$ cat config.mk
export PLATFORM = asap7
export DESIGN_NAME = jump_issue_ctrl
export DESIGN_NICKNAME = d
export VERILOG_FILES = /design/src/rtl/jump_ctrl_pkg.sv /design/src/rtl/jump_watchdog.sv /design/src/rtl/jump_issue_ctrl.sv
export SDC_FILE = /design/constraint.sdc
export NUM_CORES = 1
export LEC_CHECK = 0
export BUFFER_PORTS_ARGS = -buffer_cell BUFx4_ASAP7_75t_R
export CAP_MARGIN = 30
export CORE_ASPECT_RATIO = 0.6
export CORE_MARGIN = 1
export CORE_UTILIZATION = 47
export CORNER = WC
export CTS_CLUSTER_DIAMETER = 25
export DETAILED_ROUTE_END_ITERATION = 10
export GPL_TIMING_DRIVEN = 0
export PLACE_DENSITY = 0.78
export RECOVER_POWER = 25
export SYNTH_ARGS = -nofsm -noshare
export SYNTH_HDL_FRONTEND = slang
export SYNTH_SLANG_ARGS = --single-unit
$ cat constraint.sdc
# times in ps, capacitances in fF
create_clock -name clk -period 336 [get_ports clk]
set_input_delay 50.4 -clock clk [delete_from_list [all_inputs] [get_ports clk]]
set_output_delay 50.4 -clock clk [all_outputs]
set_load 0.5 [all_outputs]
$ cat src/rtl/jump_ctrl_pkg.sv
// Shared types and constants for the jump/branch issue controller.
package jump_ctrl_pkg;
    localparam int XLEN       = 32;
    localparam int REG_IDX_W  = 5;
    localparam int CMP_W      = 4;
    localparam int CMP_UNCOND = 0;
    localparam int WDOG_W     = 8;

    typedef enum logic [1:0] {
        ST_IDLE    = 2'd0,
        ST_ISSUE   = 2'd1,
        ST_WAIT    = 2'd2,
        ST_RESOLVE = 2'd3
    } state_e;

    typedef struct packed {
        logic                 jalr;
        logic [CMP_W-1:0]     cmp_ctrl;
        logic [XLEN-1:0]      rs1;
        logic [XLEN-1:0]      rs2;
        logic [XLEN-1:0]      imm;
        logic [XLEN-1:0]      pc;
        logic [REG_IDX_W-1:0] rd;
        logic                 wb;
    } jump_req_t;

    typedef struct packed {
        logic            is_jump;
        logic [XLEN-1:0] pc_jump;
        logic [XLEN-1:0] pc_wb;
    } jump_rsp_t;
endpackage

$ cat src/rtl/jump_watchdog.sv
// Clear/enable/limit cycle counter for multi-cycle FU controllers.
module jump_watchdog #(
    parameter int W = 8
) (
    input  logic         clk,
    input  logic         rst_n,
    input  logic         clr_i,
    input  logic         en_i,
    input  logic [W-1:0] limit_i,
    output logic         hit_o
);
    logic [W-1:0] count_q, count_d;

    always_comb begin
        count_d = count_q;
        if (clr_i)
            count_d = '0;
        else if (en_i)
            count_d = count_q + W'(1);
    end

    // hit flags the enabled cycle whose increment reaches the limit
    assign hit_o = en_i && ((count_q + W'(1)) == limit_i);

    always_ff @(posedge clk) begin
        if (!rst_n)
            count_q <= '0;
        else
            count_q <= count_d;
    end
endmodule

$ cat src/rtl/jump_issue_ctrl.sv
// Issue-side controller for the jump FU: buffer, one-shot enable, wait with
// watchdog, then redirect and rd writeback.
module jump_issue_ctrl
    import jump_ctrl_pkg::*;
#(
    parameter int TIMEOUT = 8
) (
    input  logic                 clk,
    input  logic                 rst_n,
    input  logic                 issue_valid,
    output logic                 issue_ready,
    input  logic                 issue_jalr,
    input  logic [CMP_W-1:0]     issue_cmp_ctrl,
    input  logic [XLEN-1:0]      issue_rs1,
    input  logic [XLEN-1:0]      issue_rs2,
    input  logic [XLEN-1:0]      issue_imm,
    input  logic [XLEN-1:0]      issue_pc,
    input  logic [REG_IDX_W-1:0] issue_rd,
    input  logic                 issue_wb,
    output logic                 fu_en,
    output logic                 fu_jalr,
    output logic [CMP_W-1:0]     fu_cmp_ctrl,
    output logic [XLEN-1:0]      fu_rs1,
    output logic [XLEN-1:0]      fu_rs2,
    output logic [XLEN-1:0]      fu_imm,
    output logic [XLEN-1:0]      fu_pc,
    input  logic                 fu_finish,
    input  logic                 fu_is_jump,
    input  logic [XLEN-1:0]      fu_pc_jump,
    input  logic [XLEN-1:0]      fu_pc_wb,
    output logic                 redirect_valid,
    output logic [XLEN-1:0]      redirect_pc,
    output logic                 wb_req,
    input  logic                 wb_ack,
    output logic [REG_IDX_W-1:0] wb_rd,
    output logic [XLEN-1:0]      wb_data,
    output logic                 fetch_stall,
    output logic                 timeout_err
);
    localparam logic [WDOG_W-1:0] WDOG_LIMIT = WDOG_W'(TIMEOUT);

    state_e    state_q, state_d;
    jump_req_t req_q, req_d;
    jump_rsp_t rsp_q, rsp_d;
    logic      first_q, first_d;
    logic      err_q, err_d;
    logic      wdog_clr, wdog_en, wdog_hit;

    assign wdog_clr = (state_q == ST_ISSUE);
    assign wdog_en  = (state_q == ST_WAIT) && !fu_finish;

    jump_watchdog #(.W(WDOG_W)) u_wdog (
        .clk     (clk),
        .rst_n   (rst_n),
        .clr_i   (wdog_clr),
        .en_i    (wdog_en),
        .limit_i (WDOG_LIMIT),
        .hit_o   (wdog_hit)
    );

    always_comb begin
        state_d = state_q;
        req_d   = req_q;
        rsp_d   = rsp_q;
        first_d = first_q;
        err_d   = err_q;
        case (state_q)
            ST_IDLE: begin
                if (issue_valid) begin
                    req_d.jalr     = issue_jalr;
                    req_d.cmp_ctrl = issue_cmp_ctrl;
                    req_d.rs1      = issue_rs1;
                    req_d.rs2      = issue_rs2;
                    req_d.imm      = issue_imm;
                    req_d.pc       = issue_pc;
                    req_d.rd       = issue_rd;
                    req_d.wb       = issue_wb;
                    state_d        = ST_ISSUE;
                end
            end
            ST_ISSUE: state_d = ST_WAIT;
            ST_WAIT: begin
                // a finish on the limit cycle takes priority over the timeout
                if (fu_finish) begin
                    rsp_d.is_jump = fu_is_jump;
                    rsp_d.pc_jump = fu_pc_jump;
                    rsp_d.pc_wb   = fu_pc_wb;
                    first_d       = 1'b1;
                    state_d       = ST_RESOLVE;
                end else if (wdog_hit) begin
                    err_d   = 1'b1;
                    state_d = ST_IDLE;
                end
            end
            ST_RESOLVE: begin
                first_d = 1'b0;
                if (!req_q.wb || wb_ack)
                    state_d = ST_IDLE;
            end
            default: state_d = ST_IDLE;
        endcase
    end

    always_ff @(posedge clk) begin
        if (!rst_n) begin
            state_q <= ST_IDLE;
            req_q   <= '0;
            rsp_q   <= '0;
            first_q <= 1'b0;
            err_q   <= 1'b0;
        end else begin
            state_q <= state_d;
            req_q   <= req_d;
            rsp_q   <= rsp_d;
            first_q <= first_d;
            err_q   <= err_d;
        end
    end

    assign issue_ready    = (state_q == ST_IDLE);
    assign fu_en          = (state_q == ST_ISSUE);
    assign fu_jalr        = req_q.jalr;
    assign fu_cmp_ctrl    = req_q.cmp_ctrl;
    assign fu_rs1         = req_q.rs1;
    assign fu_rs2         = req_q.rs2;
    assign fu_imm         = req_q.imm;
    assign fu_pc          = req_q.pc;
    assign redirect_valid = (state_q == ST_RESOLVE) && first_q && rsp_q.is_jump;
    assign redirect_pc    = rsp_q.pc_jump;
    assign wb_req         = (state_q == ST_RESOLVE) && req_q.wb;
    assign wb_rd          = req_q.rd;
    assign wb_data        = rsp_q.pc_wb;
    assign fetch_stall    = (state_q != ST_IDLE);
    assign timeout_err    = err_q;
endmodule
$ cat asap7_excerpts/config.mk
# Excerpt of asap7/config.mk
# A value set with ?= is a default, which the design's own settings replace.
export DONT_USE_CELLS          = *x1p*_ASAP7* *xp*_ASAP7*
export DONT_USE_CELLS          += SDF* ICG*
export IO_PLACER_H             ?= M4
export IO_PLACER_V             ?= M5
export MIN_ROUTING_LAYER       ?= M2
export MIN_CLK_ROUTING_LAYER   ?= M4
export MAX_ROUTING_LAYER       ?= M7
$ cat asap7_excerpts/tech.lef
# Excerpt of asap7/lef/asap7_tech_1x_201209.lef
LAYER M1
  TYPE ROUTING ;
  DIRECTION VERTICAL ;
  PITCH 0.036 ;
  WIDTH 0.018 ;
END M1
LAYER M2
  TYPE ROUTING ;
  DIRECTION HORIZONTAL ;
  WIDTH 0.018 ;
  PITCH 0.045 0.036 ;
END M2
LAYER M3
  TYPE ROUTING ;
  DIRECTION VERTICAL ;
  PITCH 0.036 ;
  WIDTH 0.018 ;
END M3
LAYER M4
  TYPE ROUTING ;
  DIRECTION HORIZONTAL ;
  PITCH 0.048 ;
  WIDTH 0.024 ;
END M4
LAYER M5
  TYPE ROUTING ;
  DIRECTION VERTICAL ;
  PITCH 0.048 ;
  WIDTH 0.024 ;
END M5
LAYER M6
  TYPE ROUTING ;
  DIRECTION HORIZONTAL ;
  PITCH 0.064 ;
  WIDTH 0.032 ;
END M6
LAYER M7
  TYPE ROUTING ;
  DIRECTION VERTICAL ;
  PITCH 0.064 ;
  WIDTH 0.032 ;
  TYPE ROUTING ;
  DIRECTION VERTICAL ;
END M7
# Excerpt of asap7/lef/asap7sc7p5t_28_R_1x_220121a.lef
SITE asap7sc7p5t
  CLASS CORE ;
  SIZE 0.054 BY 0.270 ;
END asap7sc7p5t
$ cat asap7_excerpts/setRC.tcl
# Excerpt of asap7/setRC.tcl
# kohm/um and fF/um, for estimates until the routed wires are extracted.
set_layer_rc -layer M2 -resistance 4.62311E-02 -capacitance 1.84542E-01
set_layer_rc -layer M3 -resistance 3.63251E-02 -capacitance 1.53955E-01
set_layer_rc -layer M4 -resistance 2.03083E-02 -capacitance 1.89434E-01
set_layer_rc -layer M5 -resistance 1.93005E-02 -capacitance 1.71593E-01
set_layer_rc -layer M6 -resistance 1.18619E-02 -capacitance 1.76146E-01
set_layer_rc -layer M7 -resistance 1.25311E-02 -capacitance 1.47030E-01
set_wire_rc -signal -resistance 3.23151E-02 -capacitance 1.73323E-01
set_wire_rc -clock -resistance 5.13971E-02 -capacitance 1.44549E-01
$ cat asap7_excerpts/cells.lib
/* Parts of the Liberty data used for synthesis and timing (excerpt, values as in the source).
   Cells: for some kinds of gate, the type with the most instances after synthesis of run 1. Some
   cells of the worst setup path after synthesis of run 1 are included. Delay tables are given for
   some arcs of that path, cut to the rows and columns near its slews and loads. Where several
   tables fit an arc's edges, the slowest sets its delay; tables that set no delay on this path are
   left out. All files have the units and conditions of the first. Everything else is left out. */
/* asap7/lib/NLDM/asap7sc7p5t_AO_RVT_SS_nldm_211120.lib.gz */
library (asap7sc7p5t_AO_RVT_SS_nldm_211120) {
  delay_model : table_lookup;
  capacitive_load_unit (1,ff);
  leakage_power_unit : "1pW";
  time_unit : "1ps";
  voltage_unit : "1V";
  nom_temperature : 100;
  nom_voltage : 0.63;
  operating_conditions (PVT_0P63V_100C) {
    process : 1;
    temperature : 100;
    voltage : 0.63;
  }
  cell (AO21x1_ASAP7_75t_R) {
    area : 0.08748;
    leakage_power () {
      value : 1595.57;
    }
    pin (Y) {
      direction : output;
      function : "(A1 * A2) + (B)";
    }
    pin (A1) {
      direction : input;
      capacitance : 0.514506;
    }
    pin (A2) {
      direction : input;
      capacitance : 0.528252;
    }
    pin (B) {
      direction : input;
      capacitance : 0.529141;
    }
  }
}
/* asap7/lib/NLDM/asap7sc7p5t_INVBUF_RVT_SS_nldm_220122.lib.gz */
library (asap7sc7p5t_INVBUF_RVT_SS_nldm_211120) {
  lu_table_template (delay_template_7x7_x1) {
    variable_1 : input_net_transition;
    variable_2 : total_output_net_capacitance;
  }
  cell (BUFx12f_ASAP7_75t_R) {
    area : 0.26244;
    pin (Y) {
      direction : output;
      function : "A";
      timing () {
        related_pin : "A";
        timing_sense : positive_unate;
        timing_type : combinational;
        cell_fall (delay_template_7x7_x1) {
          index_1 ("10, 20, 40, 80");
          index_2 ("5.76, 11.52, 23.04");
          values ( \
            "25.4986, 28.969, 34.8363", \
            "29.0593, 32.5401, 38.3437", \
            "35.9052, 39.4659, 45.3064", \
            "45.8674, 49.6192, 55.7432" \
          );
        }
      }
    }
    pin (A) {
      direction : input;
      capacitance : 2.17579;
    }
  }
  cell (BUFx2_ASAP7_75t_R) {
    area : 0.0729;
    leakage_power () {
      value : 1885.9;
    }
    pin (Y) {
      direction : output;
      function : "A";
    }
    pin (A) {
      direction : input;
      capacitance : 0.5065;
    }
  }
  cell (BUFx3_ASAP7_75t_R) {
    area : 0.08748;
    pin (Y) {
      direction : output;
      function : "A";
      timing () {
        related_pin : "A";
        timing_sense : positive_unate;
        timing_type : combinational;
        cell_rise (delay_template_7x7_x1) {
          index_1 ("10, 20");
          index_2 ("1.44, 2.88");
          values ( \
            "23.3848, 27.1437", \
            "27.1431, 30.8771" \
          );
        }
      }
    }
    pin (A) {
      direction : input;
      capacitance : 0.587707;
    }
  }
  cell (INVx1_ASAP7_75t_R) {
    area : 0.04374;
    leakage_power () {
      value : 707.158;
    }
    pin (Y) {
      direction : output;
      function : "!A";
    }
    pin (A) {
      direction : input;
      capacitance : 0.578766;
    }
  }
  cell (INVx4_ASAP7_75t_R) {
    area : 0.08748;
    pin (Y) {
      direction : output;
      function : "!A";
      timing () {
        related_pin : "A";
        timing_sense : negative_unate;
        timing_type : combinational;
        cell_fall (delay_template_7x7_x1) {
          index_1 ("20, 40, 80");
          index_2 ("5.76, 11.52");
          values ( \
            "16.8706, 24.0388", \
            "22.9865, 31.6428", \
            "31.2518, 43.417" \
          );
        }
      }
    }
    pin (A) {
      direction : input;
      capacitance : 2.17094;
    }
  }
}
/* asap7/lib/NLDM/asap7sc7p5t_OA_RVT_SS_nldm_211120.lib.gz */
library (asap7sc7p5t_OA_RVT_SS_nldm_211120) {
  lu_table_template (delay_template_7x7_x1) {
    variable_1 : input_net_transition;
    variable_2 : total_output_net_capacitance;
  }
  cell (OA211x2_ASAP7_75t_R) {
    area : 0.11664;
    leakage_power () {
      value : 2244.72;
    }
    pin (Y) {
      direction : output;
      function : "(A1 * B * C) + (A2 * B * C)";
      timing () {
        related_pin : "B";
        timing_sense : positive_unate;
        timing_type : combinational;
        when : "(A1 * !A2 * C)";
        cell_rise (delay_template_7x7_x1) {
          index_1 ("20, 40");
          index_2 ("1.44, 2.88");
          values ( \
            "42.9015, 49.4173", \
            "48.0849, 54.5806" \
          );
        }
      }
    }
    pin (A1) {
      direction : input;
      capacitance : 0.452518;
    }
    pin (A2) {
      direction : input;
      capacitance : 0.481403;
    }
    pin (B) {
      direction : input;
      capacitance : 0.364942;
    }
    pin (C) {
      direction : input;
      capacitance : 0.375156;
    }
  }
}
/* asap7/lib/NLDM/asap7sc7p5t_SEQ_RVT_SS_nldm_220123.lib */
library (asap7sc7p5t_SEQ_RVT_SS_nldm_220123) {
  lu_table_template (delay_template_7x7) {
    variable_1 : input_net_transition;
    variable_2 : total_output_net_capacitance;
  }
  cell (DFFHQNx1_ASAP7_75t_R) {
    area : 0.2916;
    leakage_power () {
      value : 3148.24;
    }
    pin (QN) {
      direction : output;
      function : "IQN";
      timing () {
        related_pin : "CLK";
        timing_sense : non_unate;
        timing_type : rising_edge;
        cell_rise (delay_template_7x7) {
          index_1 ("5, 10");
          index_2 ("0.72, 1.44");
          values ( \
            "68.8935, 76.5347", \
            "70.7005, 78.3365" \
          );
        }
      }
    }
    pin (CLK) {
      direction : input;
      capacitance : 0.446638;
    }
    pin (D) {
      direction : input;
      capacitance : 0.524726;
    }
    ff (IQN,IQNN) {
      clocked_on : "CLK";
      next_state : "!D";
    }
  }
}
/* asap7/lib/NLDM/asap7sc7p5t_SIMPLE_RVT_SS_nldm_211120.lib.gz */
library (asap7sc7p5t_SIMPLE_RVT_SS_nldm_211120) {
  lu_table_template (delay_template_7x7_x1) {
    variable_1 : input_net_transition;
    variable_2 : total_output_net_capacitance;
  }
  cell (NAND2x1_ASAP7_75t_R) {
    area : 0.08748;
    pin (Y) {
      direction : output;
      function : "(!A) + (!B)";
      timing () {
        related_pin : "B";
        timing_sense : negative_unate;
        timing_type : combinational;
        cell_rise (delay_template_7x7_x1) {
          index_1 ("5, 10, 20, 40");
          index_2 ("0.72, 1.44");
          values ( \
            "12.3744, 17.2705", \
            "13.9611, 18.9133", \
            "17.548, 22.3197", \
            "23.1055, 29.3877" \
          );
        }
      }
    }
    pin (A) {
      direction : input;
      capacitance : 0.924899;
    }
    pin (B) {
      direction : input;
      capacitance : 0.924444;
    }
  }
  cell (OR3x1_ASAP7_75t_R) {
    area : 0.08748;
    pin (Y) {
      direction : output;
      function : "(A) + (B) + (C)";
      timing () {
        related_pin : "B";
        timing_sense : positive_unate;
        timing_type : combinational;
        cell_fall (delay_template_7x7_x1) {
          index_1 ("10, 20");
          index_2 ("0.72, 1.44, 2.88");
          values ( \
            "43.5176, 49.032, 58.0555", \
            "45.6194, 51.1394, 60.1678" \
          );
        }
      }
    }
    pin (A) {
      direction : input;
      capacitance : 0.549179;
    }
    pin (B) {
      direction : input;
      capacitance : 0.510903;
    }
    pin (C) {
      direction : input;
      capacitance : 0.511424;
    }
  }
}
Cells and area after synthesis of run 1, for the excerpt's cell types.
Instances and area: BUFx2 (number 404, total area 29.452 um^2); DFFHQNx1 (number 216, total area 62.986 um^2); INVx1 (number 213, total area 9.317 um^2); OA211x2 (number 205, total area 23.911 um^2); AO21x1 (number 140, total area 12.247 um^2); BUFx3 (number 74, total area 6.474 um^2); NAND2x1 (number 71, total area 6.211 um^2); BUFx12f (number 4, total area 1.050 um^2); OR3x1 (number 4, total area 0.350 um^2); INVx4 (number 1, total area 0.087 um^2); types not in the excerpt (18) (number 45, total area 5.249 um^2); all cells (number 1377, total area 157.333 um^2).

Worst setup path after synthesis of run 1, arc by arc. No wires, ideal clock.

Path type: register -> register. Launch clock arrival: 0.0 ps.

Arcs: DFFHQNx1 (timing arc CLK -> QN, edge in and out rise -> rise, slew at the input 0.0 ps, fanout 1, load capacitance 1.12 fF, cell delay 71.3 ps, arrival at the output 71.3 ps); BUFx6f (timing arc A -> Y, edge in and out rise -> rise, slew at the input 34.2 ps, fanout 8, load capacitance 6.14 fF, cell delay 34.9 ps, arrival at the output 106.3 ps); INVx4 (timing arc A -> Y, edge in and out rise -> fall, slew at the input 21.3 ps, fanout 9, load capacitance 5.85 fF, cell delay 17.4 ps, arrival at the output 123.6 ps); OR3x1 (timing arc B -> Y, edge in and out fall -> fall, slew at the input 19.0 ps, fanout 1, load capacitance 1.12 fF, cell delay 48.5 ps, arrival at the output 172.1 ps); BUFx6f (timing arc A -> Y, edge in and out fall -> fall, slew at the input 23.1 ps, fanout 5, load capacitance 4.44 fF, cell delay 31.7 ps, arrival at the output 203.8 ps); BUFx12f (timing arc A -> Y, edge in and out fall -> fall, slew at the input 15.0 ps, fanout 10, load capacitance 14.16 fF, cell delay 32.1 ps, arrival at the output 235.9 ps); BUFx12f (timing arc A -> Y, edge in and out fall -> fall, slew at the input 20.3 ps, fanout 10, load capacitance 9.24 fF, cell delay 31.3 ps, arrival at the output 267.2 ps); NAND2x1 (timing arc B -> Y, edge in and out fall -> rise, slew at the input 15.9 ps, fanout 1, load capacitance 0.36 fF, cell delay 13.7 ps, arrival at the output 280.8 ps); OA211x2 (timing arc B -> Y, edge in and out rise -> rise, slew at the input 23.3 ps, fanout 1, load capacitance 0.59 fF, cell delay 39.9 ps, arrival at the output 320.8 ps); BUFx3 (timing arc A -> Y, edge in and out rise -> rise, slew at the input 16.7 ps, fanout 1, load capacitance 0.52 fF, cell delay 23.5 ps, arrival at the output 344.3 ps).

Arrival time: 344.3 ps. Data required time: 308.7 ps. Slack: -35.6 ps.

==> results of run 1 <==
flip-flops by register name (all words and copies together) (netlist names):
| name | count |
|---|---|
| fu_imm | 32 |
| fu_pc | 32 |
| fu_rs1 | 32 |
| fu_rs2 | 32 |
| redirect_pc | 32 |
| wb_data | 32 |
| u_wdog.count_q | 8 |
| wb_rd | 5 |
| fu_cmp_ctrl | 4 |
| state_q | 2 |
| first_q | 1 |
| fu_jalr | 1 |
| req_q | 1 |
| rsp_q | 1 |
| timeout_err | 1 |
cell type report:
class                           instances  area, µm²
Timing Repair Buffer                  820       84.5
Clock buffer                           20       5.09
Inverter                              215       9.56
Tap cell                              104       3.03
Multi-Input combinational cell        454       50.3
Buffer                                205       21.8
Sequential cell                       216       63.0
Fill cell                            1432       93.3
where the power goes:
group	switching (W)	total, W	internal (W)
Clock	0.000205	0.000452	0.000247
Sequential	0.0000248	0.000734	0.000708
Combinational	0.000281	0.000846	0.000562
Total	0.000510	0.00203	0.00152
metrics by stage:
step	hold WS (ps)	util [%]
finish	15.8	71.8
global route	14.8	71.8
CTS	0.0389	69.8
detailed placement	104	62.6
global placement	103	62.6
floorplan	99.2	-
tightest hold or removal path: cells and delay by family:
family	cells	cell delay [ps]
and+or+nand+nor	1	26
AOI/OAI and AO/OA	1	34
buffers and inverters	2	39
cell usage after synthesis (4+ instances only):
library cell	number
OR4x1	7
AND3x1	6
BUFx3	74
AND2x2	5
BUFx6f	9
OA211x2	205
DFFHQNx1	216
INVx1	213
BUFx12f	4
NAND2x1	71
BUFx2	404
OR3x1	4
AO21x1	140
metal layers:
layer / global-route usage [%] / vias up / wire [µm]
M7: 0 / - / 0
M2: 30.2 / 7072 / 1760
M1: - / 5113 / -
M4: 4.24 / 332 / 541
M3: 24.1 / 1030 / 2070
M6: 0 / 0 / 0
M5: 4.18 / 0 / 285
cell families after synthesis:
kind of cell / count (synthesis)
AOI/OAI and AO/OA: 352
xor gates and xnor gates: 3
buffers and inverters: 707
DFF: 216
and+or+nand+nor: 99
timing repair:
item                       4_1_cts  5_1_grt
setup endpoints to repair      246      322
gates cloned                    34        6
gates resized for setup        252      168
hold endpoints to repair       174       30
hold buffers                   174       30
setup buffers                   86       93
pin swaps                       60       46
worst min path at each step:
stage	from	end	slack, ps
after floorplan	u_wdog.count_q[6]$_SDFFE_PP0P_	u_wdog.count_q[6]$_SDFFE_PP0P_	99
final	wb_ack	state_q[0]$_SDFFE_PN0P_	16
after detailed placement	u_wdog.count_q[6]$_SDFFE_PP0P_	u_wdog.count_q[6]$_SDFFE_PP0P_	104
after global placement	u_wdog.count_q[6]$_SDFFE_PP0P_	u_wdog.count_q[6]$_SDFFE_PP0P_	103
after global routing	wb_ack	state_q[0]$_SDFFE_PN0P_	15
after CTS	fu_pc_wb[7]	wb_data[7]$_SDFFE_PN0P_	0.04
==> flow_summary.ini, run 1 <==
[yosys]
yosys.area_share.xor_xnor_pct = 0.306
synth.avg_cell_area_um2 = 0.114
netlist_area_um2 = 157
ys_top_cells_by_area = DFFHQNx1 (40%), BUFx2 (19%), OA211x2 (15%)
yosys.area_share.simple_pct = 5.68
synth_comb_area_leader = buffers and inverters
ys_seq_area_share_pct = 40.0
synth_top_area_share_pct = 40.0
ys_ff_latch = 216
netlist-cell-type-count = 28
synth_compound_area_share_pct = 23.6
syn_inst = 1377
yosysTopAreaCell = DFFHQNx1
ys_warn_count = 1
synth_nets = 1586
ys_async_sr_fraction_pct = 0
synth_ff_type = DFFHQNx1
synthAdderAreaFrac_pct = 0

[detailed_routing]
vias = 13500
drtIter0Drc = 260
ant_nets = 0
drc = 0
wl_per_cell_um = 2.29
drtPass1Iterations = 4
via_per_inst = 6.66
wirelength_um = 4660

[min_path]
min_path_type = in2reg
hold_depth = 4

[grt]
grt_pass1_vias = 12800
grt_start_max_net_pins = 25
grt_first_pass_wirelength_um = 6780
overflow = 0
grt_use_total_pct = 12.8

[place]
place.gp.congestion = 0.582
placedCellCount = 1896
dp_hpwl_um = 3180
post_dp_cell_area_um2 = 207
pre_cts_ws_ps = -54.6
port_buffers = 415

[sta]
tightest_slew_ps = 85.2
period_share_pct = 125
fin_ws_ps = -83.9
max_freq_mhz = 2380
rsz0062_at_grt = true
slew_violations = 0
finalSetupTns_ps = -10971
setup_viol = 218
fin_crit_ps = 420
relSlewSlack_pct = 73.4
hold_viol = 0
finClkSkew_ps = 9.55

[floorplan]
chipWidth_um = 25.6
coreArea_um2 = 331
dieArea_um2 = 414
rows = 52
start_util_pct = 47.6
die_height_um = 16.2
io-pin-count = 417

[final_layout]
layout_common_cells = BUFx2 (465), BUFx4 (404), DFFHQNx1 (216)
drive_gt1_share_pct = 68.9
fin_cells = 2034
antenna_cells = 0
layout_commonest_cell = BUFx2
areaGrowthSynthToFinish_pct = 50.8
fin_nets = 2134
fin_area_um2 = 237

[clock_tree]
clkSlewWorstSetupHoldPaths_ps = 23
cts-root-buf = BUFx8
cts_buffers = 13
cts_tree = done
clk_latency_ps = 113
cts_sinks = 216
htreeDepth = 1
clock_path_buffers = 3

[critical_path]
cp_top_family = buffers and inverters
cp.buffers_inverters = 4
cp_slowest_cell = DFFHQNx1
max_stage_delay_ps = 88
cp_num_cells = 5
ff2ff_path_depth = 10
crit_path_start = state_q[1]$_SDFFE_PN0P_
rr_endpoint = redirect_pc[13]$_SDFFE_PN0P_
worstSetupPathType = reg2out
cp_max_fo = 6
critPathRequiredTime_ps = 286
crit_chain = BUFx6f, BUFx12f, OR4x1, INVx1, BUFx4f
worstSetupEndpoint = redirect_valid
rrSetupSlack_ps = -76
cp.arrival_ps = 369
startpoint_type = flip-flop
worstReg2RegStart = state_q[0]$_SDFFE_PN0P_
end_kind = output port

[status]
violations = negative setup slack
status = complete, but fails checks

[power_and_ir_drop]
ir_drop_v = 0.00387
power_w = 0.00203
p_per_area_nw_per_um2 = 8560
p_leak_nw = 3860

[flow_run]
cap_viol_max_count = 0
(Power assumes the default switching activity.)
==> inputs of run 2 (changes only) <==
--- a/config.mk
+++ b/config.mk
@@ -14,7 +14,7 @@
 export CTS_CLUSTER_DIAMETER = 25
 export DETAILED_ROUTE_END_ITERATION = 10
 export GPL_TIMING_DRIVEN = 0
-export PLACE_DENSITY = 0.78
+export PLACE_DENSITY = 0.76
 export RECOVER_POWER = 25
 export SYNTH_ARGS = -nofsm -noshare
 export SYNTH_HDL_FRONTEND = slang
==> flow_summary.ini, run 2 (synthesis gave the netlist of run 1 again) <==
[final_layout]
layout_commonest_cell = BUFx2
fin_cells = 2034
seq_area_um2 = 63.0
antenna_cells = 0
fin_nets = 2133
layout_common_cells = BUFx2 (425), BUFx4 (371), DFFHQNx1 (216)
areaGrowthSynthToFinish_pct = 49.3
final.fill_count = 1597
drive_gt1_share_pct = 67.5
multi_input_area_um2 = 48.3

[power_and_ir_drop]
swShare_pct = 25.8
p_per_area_nw_per_um2 = 8520
clkPwrFrac_pct = 21.4
ir_drop_v = 0.00360
internal-power_w = 0.00148
p_leak_nw = 3810
power.switching_w = 0.000517
p_comb_share_pct = 42.0
seqPwrFrac_pct = 36.6
power_w = 0.00200

[clock_tree]
cts-root-buf = BUFx8
cts_tree = done
clock_path_buffers = 3
clkSlewWorstSetupHoldPaths_ps = 23
htreeDepth = 1
clk_latency_ps = 117
cts_buffers = 13
cts_sinks = 216

[sta]
hold_viol = 0
fin_crit_ps = 424
whs_ps = 12.7
tightest_slew_ps = 84.9
setup_viol = 217
relSlewSlack_pct = 73.5
rsz0062_at_grt = true
max_freq_mhz = 2360
finClkSkew_ps = 10.6
fin_ws_ps = -87.7
period_share_pct = 126
slew_violations = 0

[critical_path]
rr_endpoint = redirect_pc[13]$_SDFFE_PN0P_
worstSetupEndpoint = redirect_valid
cp_max_fo = 4
rrSetupSlack_ps = -81
worstReg2RegStart = state_q[1]$_SDFFE_PN0P_
startpoint_type = flip-flop
ff2ff_path_depth = 9
cp.arrival_ps = 373
crit_path_start = state_q[1]$_SDFFE_PN0P_
critPathRequiredTime_ps = 286
end_kind = output port
worstSetupPathType = reg2out

[detailed_routing]
drtIter0Drc = 253
drtPass1Iterations = 5
ant_nets = 0
wl_m2_um = 1760
via_per_inst = 6.60
m3WireLength_um = 2110
vias = 13400
drc = 0
wl_per_cell_um = 2.31
wirelength_um = 4710
route.m4.wl_um = 507

[status]
violations = negative setup slack
status = complete, but fails checks

[grt]
grt_start_max_net_pins = 25
overflow = 0
grt_use_total_pct = 13.1
grt_pass1_vias = 13000
grt_first_pass_wirelength_um = 6920

[floorplan]
chipWidth_um = 25.6
coreArea_um2 = 331
io-pin-count = 417
die_height_um = 16.2
rows = 52
start_util_pct = 47.6
dieArea_um2 = 414

[place]
port_buffers = 415
placedCellCount = 1896
place.gp.congestion = 0.579
dp_hpwl_um = 3230

[flow_run]
cap_viol_max_count = 0

[min_path]
min_path_type = in2reg
run 2: stage by stage:
| stage | cell area [µm²] | setup WS, ps | setup TNS [ps] | utilization (%) |
|---|---|---|---|---|
| 3_3_place_gp | 207 | -53.6 | -7064 | 62.6 |
| 4_1_cts | 234 | -85.9 | -10889 | 70.8 |
| 2_1_floorplan | 162 | -34.1 | -2910 | - |
| 5_1_grt | 235 | -103 | -13211 | 71.0 |
| 3_5_place_dp | 207 | -58.9 | -7783 | 62.6 |
| 6_report | 235 | -87.7 | -11300 | 71.0 |
run 2: power groups by stage:
stage	combinational (W)	sequential, W	clock [W]
global route	0.000871	0.000735	0.000449
finish	0.000841	0.000732	0.000428
CTS	0.000829	0.000732	0.000431
floorplan	0.000456	0.000751	0
global placement	0.000664	0.000753	0
detailed placement	0.000670	0.000754	0
run 2: critical path, cell delays in order (launching register included):
cell	delay [ps]
DFFHQNx1	88
BUFx6f	39
BUFx12f	26
OR4x1	56
INVx1	20
BUFx4f	28
run 2: area by class of cell:
type                       count  area share [%]
timing repair buffer         868            37.2
clock inverter                 4           0.180
multi-input combinational    454            20.6
clock buffer                  17            1.83
sequential                   216            26.8
buffer                       156            7.96
tap                          104            1.29
inverter                     215            4.10
run 2: worst min path at each step:
stage / startpoint / end / cells after the start
after floorplan: u_wdog.count_q[6]$_SDFFE_PP0P_ / u_wdog.count_q[6]$_SDFFE_PP0P_ / 2
after global placement: u_wdog.count_q[6]$_SDFFE_PP0P_ / u_wdog.count_q[6]$_SDFFE_PP0P_ / 2
after detailed placement: u_wdog.count_q[6]$_SDFFE_PP0P_ / u_wdog.count_q[6]$_SDFFE_PP0P_ / 2
after CTS: wb_ack / state_q[0]$_SDFFE_PN0P_ / 4
after global routing: wb_ack / state_q[0]$_SDFFE_PN0P_ / 4
final: wb_ack / state_q[0]$_SDFFE_PN0P_ / 4
run 2: routing by layer:
metal / vias up / part of all wire [%] / GRT usage, %
M1: 5112 / - / -
M5: 2 / 7.1 / 4.98
M4: 337 / 11 / 4.84
M7: - / 0 / 0
M3: 954 / 45 / 24.9
M2: 7014 / 37 / 29.8
M6: 0 / 0 / 0
run 2: what timing repair did:
action / in CTS / in global routing
gates cloned: 42 / 1
hold buffers: 183 / 7
gates resized for setup: 285 / 156
pin swaps: 55 / 23
setup buffers: 109 / 129
endpoints found under the hold margin: 183 / 7
setup endpoints to repair: 287 / 396
==> inputs of run 3 (changes only) <==
--- a/config.mk
+++ b/config.mk
@@ -8,14 +8,15 @@
 export BUFFER_PORTS_ARGS = -buffer_cell BUFx4_ASAP7_75t_R
 export CAP_MARGIN = 30
 export CORE_ASPECT_RATIO = 0.6
-export CORE_MARGIN = 1
 export CORE_UTILIZATION = 47
 export CORNER = WC
 export CTS_CLUSTER_DIAMETER = 25
 export DETAILED_ROUTE_END_ITERATION = 10
 export GPL_TIMING_DRIVEN = 0
+export MAX_ROUTING_LAYER = M5
 export PLACE_DENSITY = 0.76
 export RECOVER_POWER = 25
 export SYNTH_ARGS = -nofsm -noshare
 export SYNTH_HDL_FRONTEND = slang
 export SYNTH_SLANG_ARGS = --single-unit
+export TNS_END_PERCENT = 50
==> flow_summary.ini, run 3 (synthesis gave the netlist of run 1 again) <==
[status]
status = complete, but fails checks
violations = negative setup slack

[power_and_ir_drop]
seqPwrFrac_pct = 37.7
p_leak_nw = 3850
p_comb_share_pct = 40.5
internal-power_w = 0.00145
power.switching_w = 0.000495
ir_drop_v = 0.00380
p_per_area_nw_per_um2 = 8440
clkPwrFrac_pct = 21.7
swShare_pct = 25.3

[clock_tree]
clk_latency_ps = 114
cts_buffers = 13
clock_path_buffers = 3
cts_sinks = 216
htreeDepth = 1
cts-root-buf = BUFx8
clkSlewWorstSetupHoldPaths_ps = 25
cts_tree = done

[detailed_routing]
drtIter0Drc = 289
drtPass1Iterations = 4
wl_per_cell_um = 2.28
drc = 0
via_per_inst = 6.52
ant_nets = 0
vias = 13000
wirelength_um = 4550

[final_layout]
fin_nets = 2093
fin_cells = 1994
fin_area_um2 = 231
drive_gt1_share_pct = 66.7
areaGrowthSynthToFinish_pct = 47.0
layout_common_cells = BUFx2 (369), BUFx4 (342), DFFHQNx1 (216)
layout_commonest_cell = BUFx2
antenna_cells = 0
fin_util_pct = 70.0

[grt]
grt_use_total_pct = 15.5
overflow = 0
grt_start_max_net_pins = 25
grt_first_pass_wirelength_um = 6280
grt_pass1_vias = 11700

[sta]
tightest_slew_ps = 86.9
finalSetupTns_ps = -10027
period_share_pct = 124
fin_crit_ps = 416
setup_viol = 221
fin_ws_ps = -80.1
max_freq_mhz = 2400
slew_violations = 0
rsz0062_at_grt = true
relSlewSlack_pct = 72.9
finClkSkew_ps = 9.31
hold_viol = 0

[floorplan]
die_height_um = 16.2
chipWidth_um = 25.6
coreArea_um2 = 331
rows = 52
start_util_pct = 47.6
dieArea_um2 = 414
io-pin-count = 417

[place]
dp_hpwl_um = 3200
placedCellCount = 1896
post_dp_cell_area_um2 = 206
port_buffers = 415
pre_cts_ws_ps = -56.8
place.gp.congestion = 0.652

[critical_path]
cp_max_fo = 5
cp_slowest_cell = DFFHQNx1
cp.arrival_ps = 366
critPathRequiredTime_ps = 286
end_kind = output port
crit_chain = BUFx6f, BUFx12f, OR4x1, INVx1, BUFx4f
startpoint_type = flip-flop
worstSetupPathType = reg2out
max_stage_delay_ps = 87

[min_path]
min_path_type = in2reg

[flow_run]
cap_viol_max_count = 0
run 3: metal layers:
layer	wire, µm	track usage (%)	share of wire [%]
M7	0	-	0
M6	0	-	0
M5	317	4.53	7.0
M4	507	5.71	11
M3	2010	21.9	44
M2	1710	26.6	38
run 3: power by group through the flow:
stage | Clock [W] | Combinational (W) | Sequential (W)
2_1_floorplan | 0 | 0.000445 | 0.000751
3_3_place_gp | 0 | 0.000653 | 0.000753
3_5_place_dp | 0 | 0.000659 | 0.000754
4_1_cts | 0.000427 | 0.000706 | 0.000736
5_1_grt | 0.000446 | 0.000822 | 0.000739
6_report | 0.000424 | 0.000791 | 0.000736
run 3: metrics by stage:
stage                     power [W]  hold slack, ps
after floorplan             0.00120            99.2
after global placement      0.00141             102
after detailed placement    0.00141             104
after CTS                   0.00187            18.8
after global routing        0.00201            15.3
final                       0.00195            21.4
run 3: worst max-delay path: cells and delay by family (launching register included):
kind / cells / cell delay, ps
buf+inv: 4 / 109
simple gates: 1 / 56
flops: 1 / 87
run 3: area by class of cell:
class,instances,area (µm²)
plain buffers,301,29.8
flip-flops and latches,216,63.0
inverters,215,9.55
fillers,1531,99.3
multi-input cells,454,48.4
clock buffers,20,4.59
clock inverters,1,0.102
well taps,104,3.03
repair buffers,683,72.8
run 3: what timing repair did:
item | CTS | global route
setup endpoints to repair | 253 | 350
pin swaps | 68 | 38
hold buffers | 59 | 126
gates cloned | 13 | 22
endpoints found under the hold margin | 59 | 126
setup buffers | 26 | 30
gates resized for setup | 126 | 330
run 3: final timing paths:
check | cells after the start | startpoint | end | slack [ps]
worst max-delay path | 5 | state_q[1]$_SDFFE_PN0P_ | redirect_valid | -80
worst min-delay path | 3 | issue_rs2[30] | fu_rs2[30]$_SDFFE_PN0P_ | 21
worst max register to register | 10 | state_q[0]$_SDFFE_PN0P_ | redirect_pc[9]$_SDFFE_PN0P_ | -67
worst min register to register | 2 | u_wdog.count_q[6]$_SDFFE_PP0P_ | u_wdog.count_q[6]$_SDFFE_PP0P_ | 105
